<file path="src/rtl/cache_arbiter.sv">
// Arbitrates the single physical-memory port between the I-cache miss path
// and the D-cache miss/writeback path. One whole-line transaction at a time,
// round-robin on contention, response routed back only to the granted side.
//
// state    | meaning
// ---------+----------------------------------------------------------------
// IDLE     | no transaction; pick a winner from the pending requests
// SERVE_I  | I-cache line read in flight, pmem_* held stable until pmem_resp
// SERVE_D  | D-cache read or writeback in flight, pmem_* held until pmem_resp
// RECOVER  | one quiet cycle so the finished requester can drop its request
module cache_arbiter #(
  parameter int LINE_WIDTH = 256,
  parameter int ADDR_WIDTH = 32
) (
  input  logic                  clk,
  input  logic                  rst,
  input  logic                  icache_pmem_read,
  input  logic [ADDR_WIDTH-1:0] icache_pmem_address,
  output logic [LINE_WIDTH-1:0] icache_pmem_rdata,
  output logic                  icache_pmem_resp,
  input  logic                  dcache_pmem_read,
  input  logic                  dcache_pmem_write,
  input  logic [ADDR_WIDTH-1:0] dcache_pmem_address,
  input  logic [LINE_WIDTH-1:0] dcache_pmem_wdata,
  output logic [LINE_WIDTH-1:0] dcache_pmem_rdata,
  output logic                  dcache_pmem_resp,
  output logic                  pmem_read,
  output logic                  pmem_write,
  output logic [ADDR_WIDTH-1:0] pmem_address,
  output logic [LINE_WIDTH-1:0] pmem_wdata,
  input  logic [LINE_WIDTH-1:0] pmem_rdata,
  input  logic                  pmem_resp
);

  typedef enum logic [1:0] {
    IDLE    = 2'd0,
    SERVE_I = 2'd1,
    SERVE_D = 2'd2,
    RECOVER = 2'd3
  } state_e;

  // last_grant encoding: 0 = I-cache, 1 = D-cache
  localparam logic GRANT_I = 1'b0;
  localparam logic GRANT_D = 1'b1;

  state_e                state_q, state_d;
  logic                  last_grant_q, last_grant_d;
  logic                  read_q, read_d;
  logic                  write_q, write_d;
  logic [ADDR_WIDTH-1:0] addr_q, addr_d;
  logic [LINE_WIDTH-1:0] wdata_q, wdata_d;

  logic ireq;
  logic dreq;
  logic grant_i;
  logic grant_d;

  assign ireq = icache_pmem_read;
  assign dreq = dcache_pmem_read | dcache_pmem_write;

  // On contention the side that did not win last time goes first.
  assign grant_d = dreq & (~ireq | (last_grant_q == GRANT_I));
  assign grant_i = ireq & ~grant_d;

  // State and latched-request registers.
  always_ff @(posedge clk) begin
    if (rst) begin
      state_q      <= IDLE;
      last_grant_q <= GRANT_I;
      read_q       <= 1'b0;
      write_q      <= 1'b0;
      addr_q       <= '0;
      wdata_q      <= '0;
    end else begin
      state_q      <= state_d;
      last_grant_q <= last_grant_d;
      read_q       <= read_d;
      write_q      <= write_d;
      addr_q       <= addr_d;
      wdata_q      <= wdata_d;
    end
  end

  // Next-state logic: grant in IDLE, hold in SERVE, release on pmem_resp.
  always_comb begin
    state_d      = state_q;
    last_grant_d = last_grant_q;
    read_d       = read_q;
    write_d      = write_q;
    addr_d       = addr_q;
    wdata_d      = wdata_q;
    unique case (state_q)
      IDLE: begin
        if (grant_d) begin
          state_d      = SERVE_D;
          last_grant_d = GRANT_D;
          addr_d       = dcache_pmem_address;
          wdata_d      = dcache_pmem_wdata;
          // Read and write together is illegal; the writeback wins so dirty
          // data is never lost.
          write_d      = dcache_pmem_write;
          read_d       = dcache_pmem_read & ~dcache_pmem_write;
        end else if (grant_i) begin
          state_d      = SERVE_I;
          last_grant_d = GRANT_I;
          addr_d       = icache_pmem_address;
          read_d       = 1'b1;
          write_d      = 1'b0;
        end
      end
      SERVE_I, SERVE_D: begin
        if (pmem_resp) begin
          state_d = RECOVER;
          read_d  = 1'b0;
          write_d = 1'b0;
        end
      end
      RECOVER: begin
        state_d = IDLE;
      end
      default: begin
        state_d = IDLE;
        read_d  = 1'b0;
        write_d = 1'b0;
      end
    endcase
  end

  // Response routing: only the side being served sees pmem_resp and data;
  // a response coinciding with reset is dropped with the transaction.
  always_comb begin
    icache_pmem_resp  = 1'b0;
    icache_pmem_rdata = '0;
    dcache_pmem_resp  = 1'b0;
    dcache_pmem_rdata = '0;
    if (pmem_resp && !rst) begin
      if (state_q == SERVE_I) begin
        icache_pmem_resp  = 1'b1;
        icache_pmem_rdata = pmem_rdata;
      end else if (state_q == SERVE_D) begin
        dcache_pmem_resp  = 1'b1;
        dcache_pmem_rdata = pmem_rdata;
      end
    end
  end

  assign pmem_read    = read_q;
  assign pmem_write   = write_q;
  assign pmem_address = addr_q;
  assign pmem_wdata   = wdata_q;

endmodule

</file>
<file path="config.mk">
export PLATFORM = ihp-sg13g2
export DESIGN_NAME = cache_arbiter
export DESIGN_NICKNAME = d
export VERILOG_FILES = /design/src/rtl/cache_arbiter.sv
export SDC_FILE = /design/constraint.sdc
export NUM_CORES = 1
export LEC_CHECK = 0
export BUFFER_PORTS_ARGS = -buffer_cell sg13g2_buf_2
export CORE_AREA = 18 18 457 460
export DETAILED_ROUTE_END_ITERATION = 8
export DIE_AREA = 0 0 475 478
export SYNTH_ARGS = -nofsm -noshare
export SYNTH_HDL_FRONTEND = slang
export SYNTH_SLANG_ARGS = --single-unit
</file>
<file path="constraint.sdc">
create_clock -name clk -period 2 [get_ports clk]
set_clock_uncertainty 0.1 [all_clocks]
set_input_delay 0.2 -clock clk [delete_from_list [all_inputs] [get_ports clk]]
set_output_delay 0.2 -clock clk [all_outputs]
set_load 0.01 [all_outputs]
</file>
==> results.txt, run 1 <==
Reg2reg start: state_q[0]
Non-Filler Instances: 4059
Largest fanout on the critical path: 8
Relative slew slack: 82.79%
Crit share post-route: 95.37%
CP Launch Type: input pin
Hold endpoint: pmem_address[31]
Max-Cap Viols: 0
Vias after detailed routing: 22.19k
Pre-CTS WS: 201.3 ps
Hold slack: 78.78 ps
First-pass GRT wire length: 246600 um
Post-CTS Setup Inserts: 0
Fillers: 13.20k
Distinct cell type count after synthesis: 28
Vias in the first global route: 22.11k
Metal4 WL: 17230 um
Area Growth Syn to Fin: 65.71%
Post-detail-place hpwl: 173500 um
Fmax: 0.5243 GHz
Core Util, Final: 27.42%
Root Driver: buf_16
Antenna Violating Nets Remaining: 0
Crit path capture type: flip-flop
DRC: 0
Fin. Hold Viols: 0
Later-pin clock latency in the skew report: 280 ps
Die ar.: 227100 um2
R2R cell count: 6
Placed cells: 3679
Num tapcells: 0
Ratio of cells with drive above 1 in the final layout: 47.48%
Synth warn: 1
Worst reg2reg endpoint: pmem_address[2]
Via-to-Cell Ratio: 5.467
Reg clk slew, reported paths: 30 ps
CTS tree: done
DR iter-0 viols: 1798
Cells after Synth: 1901
R2R setup slack: 200 ps
WL final: 196800 um
Worst VDD drop: 16.23 mV
# H-tree levels: 3
Critical Path RT: 2060 ps
Register area share after synthesis: 45.10%
Worst setup path start: dcache_pmem_write
Setup-failing EPs final: 0
Cell Area, Synth: 31830 um2
Row count: 116
Router iterations before antenna repair: 7
Chip width: 475 um
Worst hold path type: input pin to flip-flop
Max Slew Vio Count: 0
Gpl congestion: 0.7260
Fin nets: 4625
Crit path DAT: 1970 ps
GRT Total Usage: 10.51%
Crit Path Class: input pin to flip-flop
Routed len/inst: 48.47 um
FF+latch count, synth: 293
Gr ovfl total: 0
I/O Buffers: 1385
Top Ports: 1386
Final WS setup: 92.54 ps
Min Tclk post-route: 1907 ps
Max-fanout violation count: 0
Initial antenna violation count: 27
Largest net degree at the start of global routing: 9
Static leakage: 9106 nW
Clk buf depth: 3
Die Ht: 478 um
HP Start: icache_pmem_address[31]
WL Metal2: 95450 um
Power per cell area: 369.9 nW/um2
Worst slew pin tran: 431.4 ps
Metal3 wire len: 83060 um
Highest metal used: Metal5
Clock Sinks: 293
Starting density of the core: 16.55%
RSZ-0062 raised after global routing: true
Syn_area_per_cell: 16.74 um2
TritonCTS buffer count: 46
Core Box Area: 192400 um2
Setup_tns: 0 ps
Hold Path Cell Cnt: 3
Outcome: complete, no violations
## layout by cell type, fill, tap and decap left out
master,n
inv_4,1
and2_2,3
and3_2,1
inv_2,2
buf_1,203
or2_1,1
dfrbpq_1,292
buf_4,5
and3_1,2
dlygate4sd3_1,316
a21oi_2,200
nand3b_1,1
o21ai_1,32
buf_8,9
a21oi_1,124
nor2_1,1
tiehi,293
nor3_1,2
buf_2,1434
nand2_2,212
or4_1,1
nand3_1,6
nor2b_1,1
antennanp,13
nand2_1,335
and2_1,510
nand2b_1,2
inv_1,1
buf_16,50
dfrbpq_2,1
nor3_2,1
nor2_2,2
a21o_1,2
## layout make-up
cell class / instances / area (um2) / area share [%]
flip-flops and latches: 293 / 14360 / 27.22
inverters: 2 / 18.14 / 0.03440
tie cells: 293 / 2126 / 4.032
clock inverters: 2 / 12.70 / 0.02408
multi-input cells: 1439 / 13960 / 26.47
repair buffers: 1968 / 19970 / 37.87
clock buffers: 49 / 2223 / 4.214
diodes: 13 / 70.76 / 0.1342
## repair_timing
item                                   CTS  global route
hold buffers                           316             0
endpoints found under the hold margin  290             0
gates resized for setup                  5            32
pin swaps                                0             0
setup endpoints to repair               33           241
gates cloned                             0             0
## Yosys cell counts, drive strengths merged
cell type	count	area (um2)
nand2	547	4736
and2	513	4654
a21oi	324	4028
dfrbpq	293	14350
buf	166	3502
o21ai	32	290.3
nand3	6	54.43
and3	3	38.10
nor2	3	25.40
nor3	3	34.47
a21o	2	25.40
inv	2	16.33
nand2b	2	18.14
nand3b	1	12.70
nor2b	1	9.072
or2	1	9.072
or4	1	14.52
tiehi	1	7.258
## worst max-delay path: stages
cell and delay [ps]:
dlygate4sd3_1 370, buf_2 100, or2_1 120, and2_1 250
buf_1 170, buf_1 160, nand2_1 110, a21oi_1 90
dlygate4sd3_1 390
## power by group
part           internal, mW  switching [mW]
sequential             8.91           0.303
clock                  3.57            1.95
combinational          2.06            2.71
total                  14.5            4.96
## layer usage
metal   vias up  track usage, %
Metal3     1135           15.94
Metal5        -        0.008979
Metal1    10261               -
Metal2    10704           24.46
Metal4       91           2.616
## cell families (layout without fill, tap and decap cells)
| group | after synthesis | after routing | share of synthesized area, % |
|---|---|---|---|
| buffers and inverters | 168 | 2021 | 11.05 |
| AO/OA/AOI/OAI | 358 | 358 | 13.65 |
| AND/OR/NAND/NOR | 1081 | 1081 | 30.18 |
| flip-flops | 293 | 293 | 45.10 |
| other | 1 | 306 | 0.02280 |
## metrics by stage
stage	total power, mW	cell area, um2
finish	19.51	52740
global route	20.25	52720
CTS	19.53	52600
detailed placement	13.48	45190
global placement	13.44	45190
floorplan	11.78	33950
## registers in the layout, indices dropped and copies added, names as in the netlist
name	flops
pmem_address	32
last_grant_q	1
state_q	2
pmem_write	1
pmem_wdata	256
pmem_read	1
## worst max path at each step
stage	end	slack [ps]
after CTS	dcache_pmem_rdata[36]	4
final	pmem_address[28]	90
after global placement	dcache_pmem_rdata[30]	230
after floorplan	dcache_pmem_rdata[100]	850
after detailed placement	dcache_pmem_rdata[122]	200
after global routing	icache_pmem_rdata[140]	-30
(Power assumes the default switching activity.)
==> inputs of run 2 (changes only) <==
ABC_AREA = 1   (was unset)
CORE_AREA = 22 22 447 450   (was 18 18 457 460)
DIE_AREA = 0 0 469 472   (was 0 0 475 478)
==> run 2 against run 1 <==
Against the previous run: critical path depth unchanged; setup slack better by 23 ps; critical endpoint is now icache_pmem_rdata[64]; wire length rose by 5.0%; power grew 42%; highest routed layer unchanged.
==> results.txt, run 2 <==
Outcome: complete, no violations (unchanged)
GRT Total Usage: 11.52% (was 10.51%)
Crit share post-route: 94.25% (was 95.37%)
Routed len/inst: 49.27 um (was 48.47 um)
Sw Ratio: 33.36% (was 25.41%)
Setup-failing EPs final: 0 (unchanged)
TritonCTS buffer count: 46 (unchanged)
Sequential share of power: 42.5% (was 47.2%)
Router iterations before antenna repair: 4 (was 7)
Initial antenna violation count: 46 (was 27)
Later-pin clock latency in the skew report: 280 ps (about the same)
Critical path buffers and inverters: 6 (was 5)
Int Pwr: 18.44 mW (was 14.54 mW)
Largest register FFs: 256 (unchanged)
Vias in the first global route: 22.24k (was 22.11k)
Most frequent cell after synthesis: nor2_1 (was and2_1)
Cells after Synth: 2192 (was 1901)
Commonest cells in the netlist: nor2_1, dfrbpq_1, inv_1 (was and2_1, nand2_1, dfrbpq_1)
Via-to-Cell Ratio: 5.381 (was 5.467)
Critical Path Slowest Stage Cell: nor2_1 (was dlygate4sd3_1)
CTS tree: done (unchanged)
DR iter-0 viols: 1744 (was 1798)
Num tapcells: 0 (unchanged)
Chip width: 469 um (was 475 um)
Antenna Violating Nets Remaining: 0 (unchanged)
Min Tclk post-route: 1885 ps (was 1907 ps)
Fillers: 12.49k (was 13.20k)
Area Growth Syn to Fin: 53.96% (was 65.71%)
Pre-CTS WS: 280.8 ps (was 201.3 ps)
Ratio of cells with drive above 1 in the final layout: 46.55% (was 47.48%)
Most frequent cells in the layout: buf_2, nor2_1, tiehi (was buf_2, and2_1, nand2_1)
Max Slew Vio Count: 0 (unchanged)
Cell family with most CP delay: buffers and inverters (unchanged)
Worst slew pin tran: 362.9 ps (was 431.4 ps)
Largest net degree at the start of global routing: 9 (unchanged)
CP Launch Type: flip-flop (was input pin)
Gr ovfl total: 0 (unchanged)
Multi-input logic area: 13910 um2 (was 13960 um2)
WL final: 206600 um (was 196800 um)
Commonest non-fill, non-tap cell in the layout: buf_2 (unchanged)
Reg clk slew, reported paths: 20 ps (was 30 ps)
I/O Buffers: 1385 (unchanged)
Cell Area, Synth: 33520 um2 (was 31830 um2)
Power Total: 27.69 mW (was 19.51 mW)
Clock Sinks: 293 (unchanged)
Clock share of power: 19.9% (was 28.3%)
Fin nets: 4765 (was 4625)
Core Box Area: 181400 um2 (was 192400 um2)
Crit Path Class: flip-flop to output port (was input pin to flip-flop)
Max-Cap Viols: 0 (unchanged)
Post-detail-place hpwl: 187300 um (was 173500 um)
Die ar.: 221400 um2 (was 227100 um2)
Starting density of the core: 18.48% (was 16.55%)
# H-tree levels: 3 (unchanged)
Relative slew slack: 85.53% (was 82.79%)
Gpl congestion: 0.7945 (was 0.7260)
Clk buf depth: 3 (unchanged)
Final WS setup: 115.1 ps (was 92.54 ps)
Largest area contributor in the netlist: dfrbpq_1 (unchanged)
Register area: 14360 um2 (unchanged)
Register area share after synthesis: 42.82% (was 45.10%)
Largest cells by area after synthesis: dfrbpq_1, nor2_1, nor3_2 (was dfrbpq_1, and2_1, a21oi_2)
Combinational share of power: 37.6% (was 24.4%)
Ys flop type: dfrbpq_1 (unchanged)
Root Driver: buf_16 (unchanged)
Die Ht: 472 um (was 478 um)
Row count: 113 (was 116)
Synth warn: 1 (unchanged)
Top cell type's share of synthesized area: 42.82% (was 45.10%)
Top Ports: 1386 (unchanged)
Worst VDD drop: 9.152 mV (was 16.23 mV)
Crit path capture type: output port (was flip-flop)
Distinct cell type count after synthesis: 24 (was 28)
Core Util, Final: 28.44% (was 27.42%)
FF+latch count, synth: 293 (unchanged)
Fin. Hold Viols: 0 (unchanged)
Vias after detailed routing: 22.56k (was 22.19k)
Syn_area_per_cell: 15.29 um2 (was 16.74 um2)
Critical Path RT: 1700 ps (was 2060 ps)
DRC: 0 (unchanged)
Largest fanout on the critical path: 8 (unchanged)
Cell breakdown of the critical path: inv_1 > nand2_1 > nor2_2 > inv_4 > buf_2 > buf_1 > nor2_1 > buf_1 > buf_2 (was dlygate4sd3_1 > buf_2 > or2_1 > and2_1 > buf_1 > buf_1 > nand2_1 > a21oi_1 > dlygate4sd3_1)
RSZ-0062 raised after global routing: true (unchanged)
Worst hold path type: input pin to flip-flop (unchanged)
Max-fanout violation count: 0 (unchanged)
Static leakage: 8433 nW (was 9106 nW)
Power per cell area: 536.5 nW/um2 (was 369.9 nW/um2)
CP max stage delay: 260 ps (was 390 ps)
NetSw: 9.237 mW (was 4.957 mW)
First-pass GRT wire length: 257000 um (was 246600 um)
Fmax: 0.5305 GHz (was 0.5243 GHz)
Crit path DAT: 1580 ps (was 1970 ps)
run 2: cell types whose count changed after synthesis, sizes merged, moves of 64 or more:
cell   before   now
nor2        3  1061
nand2     547    13
and2      513     0
a21oi     324     5
nor3        3   288
inv         2   266
nor2b       1    65
run 2: timing repair:
| action | CTS | global route |
|---|---|---|
| hold buffers | 161 | 1 |
| setup buffers | 0 | 3 |
| resized for setup | 0 | 12 |
| endpoints found under the setup margin | 0 | 73 |
| hold endpoints to repair | 162 | 1 |
run 2: final cells by class:
type,count,area share [%]
Sequential cell,293,27.81
Tie cell,293,4.120
Clock buffer,50,4.352
Timing Repair Buffer,1812,33.76
Inverter,266,2.932
Antenna cell,8,0.08437
Multi-Input combinational cell,1471,26.94
run 2: final timing paths:
check	from	slack, ps	end	cells past startpoint
setup / recovery	state_q[1]	120	icache_pmem_rdata[64]	9
hold / removal	dcache_pmem_wdata[177]	40	pmem_wdata[177]	3
hold reg to reg	pmem_wdata[72]	200	pmem_wdata[72]	2
setup reg to reg	last_grant_q	470	pmem_address[2]	9
run 2: layer usage:
layer | up-vias | global-route usage (%) | wire [um]
Metal5 | - | 0.3565 | 2171
Metal4 | 94 | 2.026 | 16270
Metal3 | 1117 | 16.95 | 83720
Metal2 | 10818 | 28.05 | 104400
Metal1 | 10532 | - | -
run 2: worst min-delay path, cell delays in order:
cell,delay [ps]
buf_2,60
nor2_1,80
nor3_2,50
run 2: cell families after synthesis:
logic type,after synthesis,synth area share [%]
AO/OA/AOI/OAI,37,1.001
AND/OR/NAND/NOR,1433,40.41
XOR/XNOR,1,0.04330
other,1,0.02165
buffers and inverters,427,15.70
flip-flops,293,42.82
run 2: per-stage QoR:
step,std cells,instance area (um2),setup TNS [ps],hold WS (ps)
global placement,3970,46620,0,194.4
global route,4193,51610,-4.439,0.9064
finish,4193,51610,0,44.60
detailed placement,3970,46620,0,198.1
floorplan,2484,35640,0,186.8
CTS,4181,51490,0,0.001471
run 2: power groups by stage:
| stage | logic, mW | registers (mW) | clock network [mW] |
|---|---|---|---|
| finish | 10.4 | 11.8 | 5.51 |
| global placement | 10.1 | 11.8 | 0 |
| CTS | 10.4 | 11.8 | 5.58 |
| floorplan | 6.69 | 12.0 | 0 |
| detailed placement | 10.2 | 11.8 | 0 |
| global route | 11.2 | 11.9 | 5.79 |
==> inputs of run 3 (changes only) <==
GPL_TIMING_DRIVEN = 0   (was unset)
==> run 3 against run 2 <==
Against the previous run: clock-buffer cell count shrank 1; first-iteration DRC count grew 25%; critical path depth rose by 2; final cell count increased by 2.8%; non-clock buffer count increased by 107; sequential share of layout area decreased by 1.9 points; combinational power is 26% higher; sequential cell count did not move; via count rose by 5.5%; hold slack worse by 8.2 ps; power grew 9.9%; cell area rose by 7.5%; largest cell class unchanged.
==> results.txt, run 3 (same netlist as run 2, synthesis figures left out) <==
Metal4 WL: 20670 um (was 16270 um)
Final instance area: 55490 um2 (was 51610 um2)
Setup_tns: 0 ps (unchanged)
CP Launch Type: flip-flop (unchanged)
Chip width: 469 um (unchanged)
Clk buf depth: 3 (unchanged)
Routed len/inst: 51.56 um (was 49.27 um)
Critical Path RT: 1700 ps (about the same)
RSZ-0062 raised after global routing: true (unchanged)
Crit Path Class: flip-flop to output port (unchanged)
Crit path capture type: output port (unchanged)
Fin nets: 4872 (was 4765)
# H-tree levels: 3 (unchanged)
Gpl congestion: 0.8292 (was 0.7945)
CTS tree: done (unchanged)
Initial antenna violation count: 59 (was 46)
First-pass GRT wire length: 276100 um (was 257000 um)
Later-pin clock latency in the skew report: 280 ps (about the same)
WL final: 222200 um (was 206600 um)
Area after DPL: 49330 um2 (was 46620 um2)
Largest fanout on the critical path: 8 (unchanged)
Setup-failing EPs final: 0 (unchanged)
Core Box Area: 181400 um2 (unchanged)
DR iter-0 viols: 2184 (was 1744)
Non-Filler Instances: 4309 (was 4193)
TritonCTS buffer count: 46 (unchanged)
Max-Cap Viols: 0 (unchanged)
I/O Buffers: 1384 (was 1385)
Ratio of cells with drive above 1 in the final layout: 48.22% (was 46.55%)
Vias after detailed routing: 23.81k (was 22.56k)
Power Total: 30.42 mW (was 27.69 mW)
Placed cells: 4024 (was 3970)
Fin. Hold Viols: 0 (unchanged)
Post-detail-place hpwl: 199300 um (was 187300 um)
Static leakage: 8293 nW (was 8433 nW)
Die Ht: 472 um (unchanged)
Power per cell area: 548.1 nW/um2 (was 536.5 nW/um2)
Relative slew slack: 83.95% (was 85.53%)
Max Slew Vio Count: 0 (unchanged)
Worst slew pin tran: 402.4 ps (was 362.9 ps)
Max-fanout violation count: 0 (unchanged)
Metal3 wire len: 90360 um (was 83720 um)
Die ar.: 221400 um2 (unchanged)
Clock Sinks: 293 (unchanged)
Reg clk slew, reported paths: 30 ps (was 20 ps)
Cell breakdown of the critical path: buf_4 > inv_1 > nand2_1 > nor2_2 > inv_4 > buf_8 > buf_4 > buf_8 > buf_1 > nor2_1 > buf_2 (was inv_1 > nand2_1 > nor2_2 > inv_4 > buf_2 > buf_1 > nor2_1 > buf_1 > buf_2)
Crit share post-route: 93.25% (was 94.25%)
Worst hold path type: input pin to flip-flop (unchanged)
Commonest non-fill, non-tap cell in the layout: buf_2 (unchanged)
Area Growth Syn to Fin: 65.54% (was 53.96%)
Critical Path Slowest Stage Cell: dfrbpq_1 (was nor2_1)
Vias in the first global route: 23.46k (was 22.24k)
Top Ports: 1386 (unchanged)
Num tapcells: 0 (unchanged)
Via-to-Cell Ratio: 5.525 (was 5.381)
CP max stage delay: 170 ps (was 260 ps)
Largest net degree at the start of global routing: 11 (was 9)
Min Tclk post-route: 1865 ps (was 1885 ps)
Largest register FFs: 256 (unchanged)
GRT Total Usage: 12.42% (was 11.52%)
DRC: 0 (unchanged)
Most frequent cells in the layout: buf_2, nor2_1, dfrbpq_1, tiehi, inv_1 (was buf_2, nor2_1, tiehi)
Crit path DAT: 1570 ps (was 1580 ps)
Hold slack: 36.35 ps (was 44.60 ps)
Router iterations before antenna repair: 5 (was 4)
WL Metal2: 108300 um (was 104400 um)
Root Driver: buf_16 (unchanged)
Starting density of the core: 18.48% (unchanged)
Outcome: complete, no violations (unchanged)
Row count: 113 (unchanged)
Worst VDD drop: 10.32 mV (was 9.152 mV)
Antenna Violating Nets Remaining: 0 (unchanged)
Gr ovfl total: 0 (unchanged)
Fmax: 0.5362 GHz (was 0.5305 GHz)
[run 3: layout make-up]
class / count / area [um2]
Multi-Input combinational cell: 1471 / 13970
Inverter: 266 / 1513
Fill cell: 12229 / 126000
Tie cell: 293 / 2126
Antenna cell: 16 / 87.09
Buffer: 161 / 3772
Sequential cell: 293 / 14350
Timing Repair Buffer: 1758 / 17440
Clock inverter: 2 / 12.70
Clock buffer: 49 / 2223
[run 3: timing repair]
| item | in CTS | in global routing |
|---|---|---|
| setup endpoints to repair | 384 | 235 |
| pin swaps | 2 | 5 |
| gates resized for setup | 36 | 36 |
| setup buffers | 0 | 2 |
| cloned | 0 | 0 |
| endpoints found under the hold margin | 212 | 3 |
| hold buffers | 212 | 3 |
[run 3: report_power, final]
part           switching (mW)  total, mW  internal, mW
Clock                    1.98       5.56          3.57
Sequential              0.880       11.7          10.9
Combinational            7.28       13.1          5.85
Total                    10.1       30.4          20.3
[run 3: metal layers]
metal	global-route usage (%)	part of all wire, %	vias to the layer above
Metal5	0.4051	1.3	-
Metal4	2.865	9.3	151
Metal3	18.43	41	1351
Metal2	29.35	49	11540
Metal1	-	-	10767
[run 3: path summary, 6_finish.rpt]
check / startpoint / to / slack, ps / depth (start not counted)
max: state_q[1] / icache_pmem_rdata[203] / 130 / 11
min: dcache_pmem_wdata[235] / pmem_wdata[235] / 40 / 3
max reg2reg: last_grant_q / pmem_wdata[85] / 230 / 13
min reg2reg: pmem_wdata[34] / pmem_wdata[34] / 200 / 2
[run 3: worst max-delay path: cells and delay by family (launching register included)]
kind	cells	cell delay, ps
buf+inv	8	800
simple gates	3	300
flops	1	170
[run 3: through the flow]
| stage | util [%] | setup slack (ps) |
|---|---|---|
| after global routing | 30.58 | -37.54 |
| after CTS | 30.41 | 0.04041 |
| after detailed placement | 27.19 | -401.3 |
| after floorplan | - | 897.3 |
| after global placement | 26.56 | 341.7 |
| final | 30.58 | 134.9 |
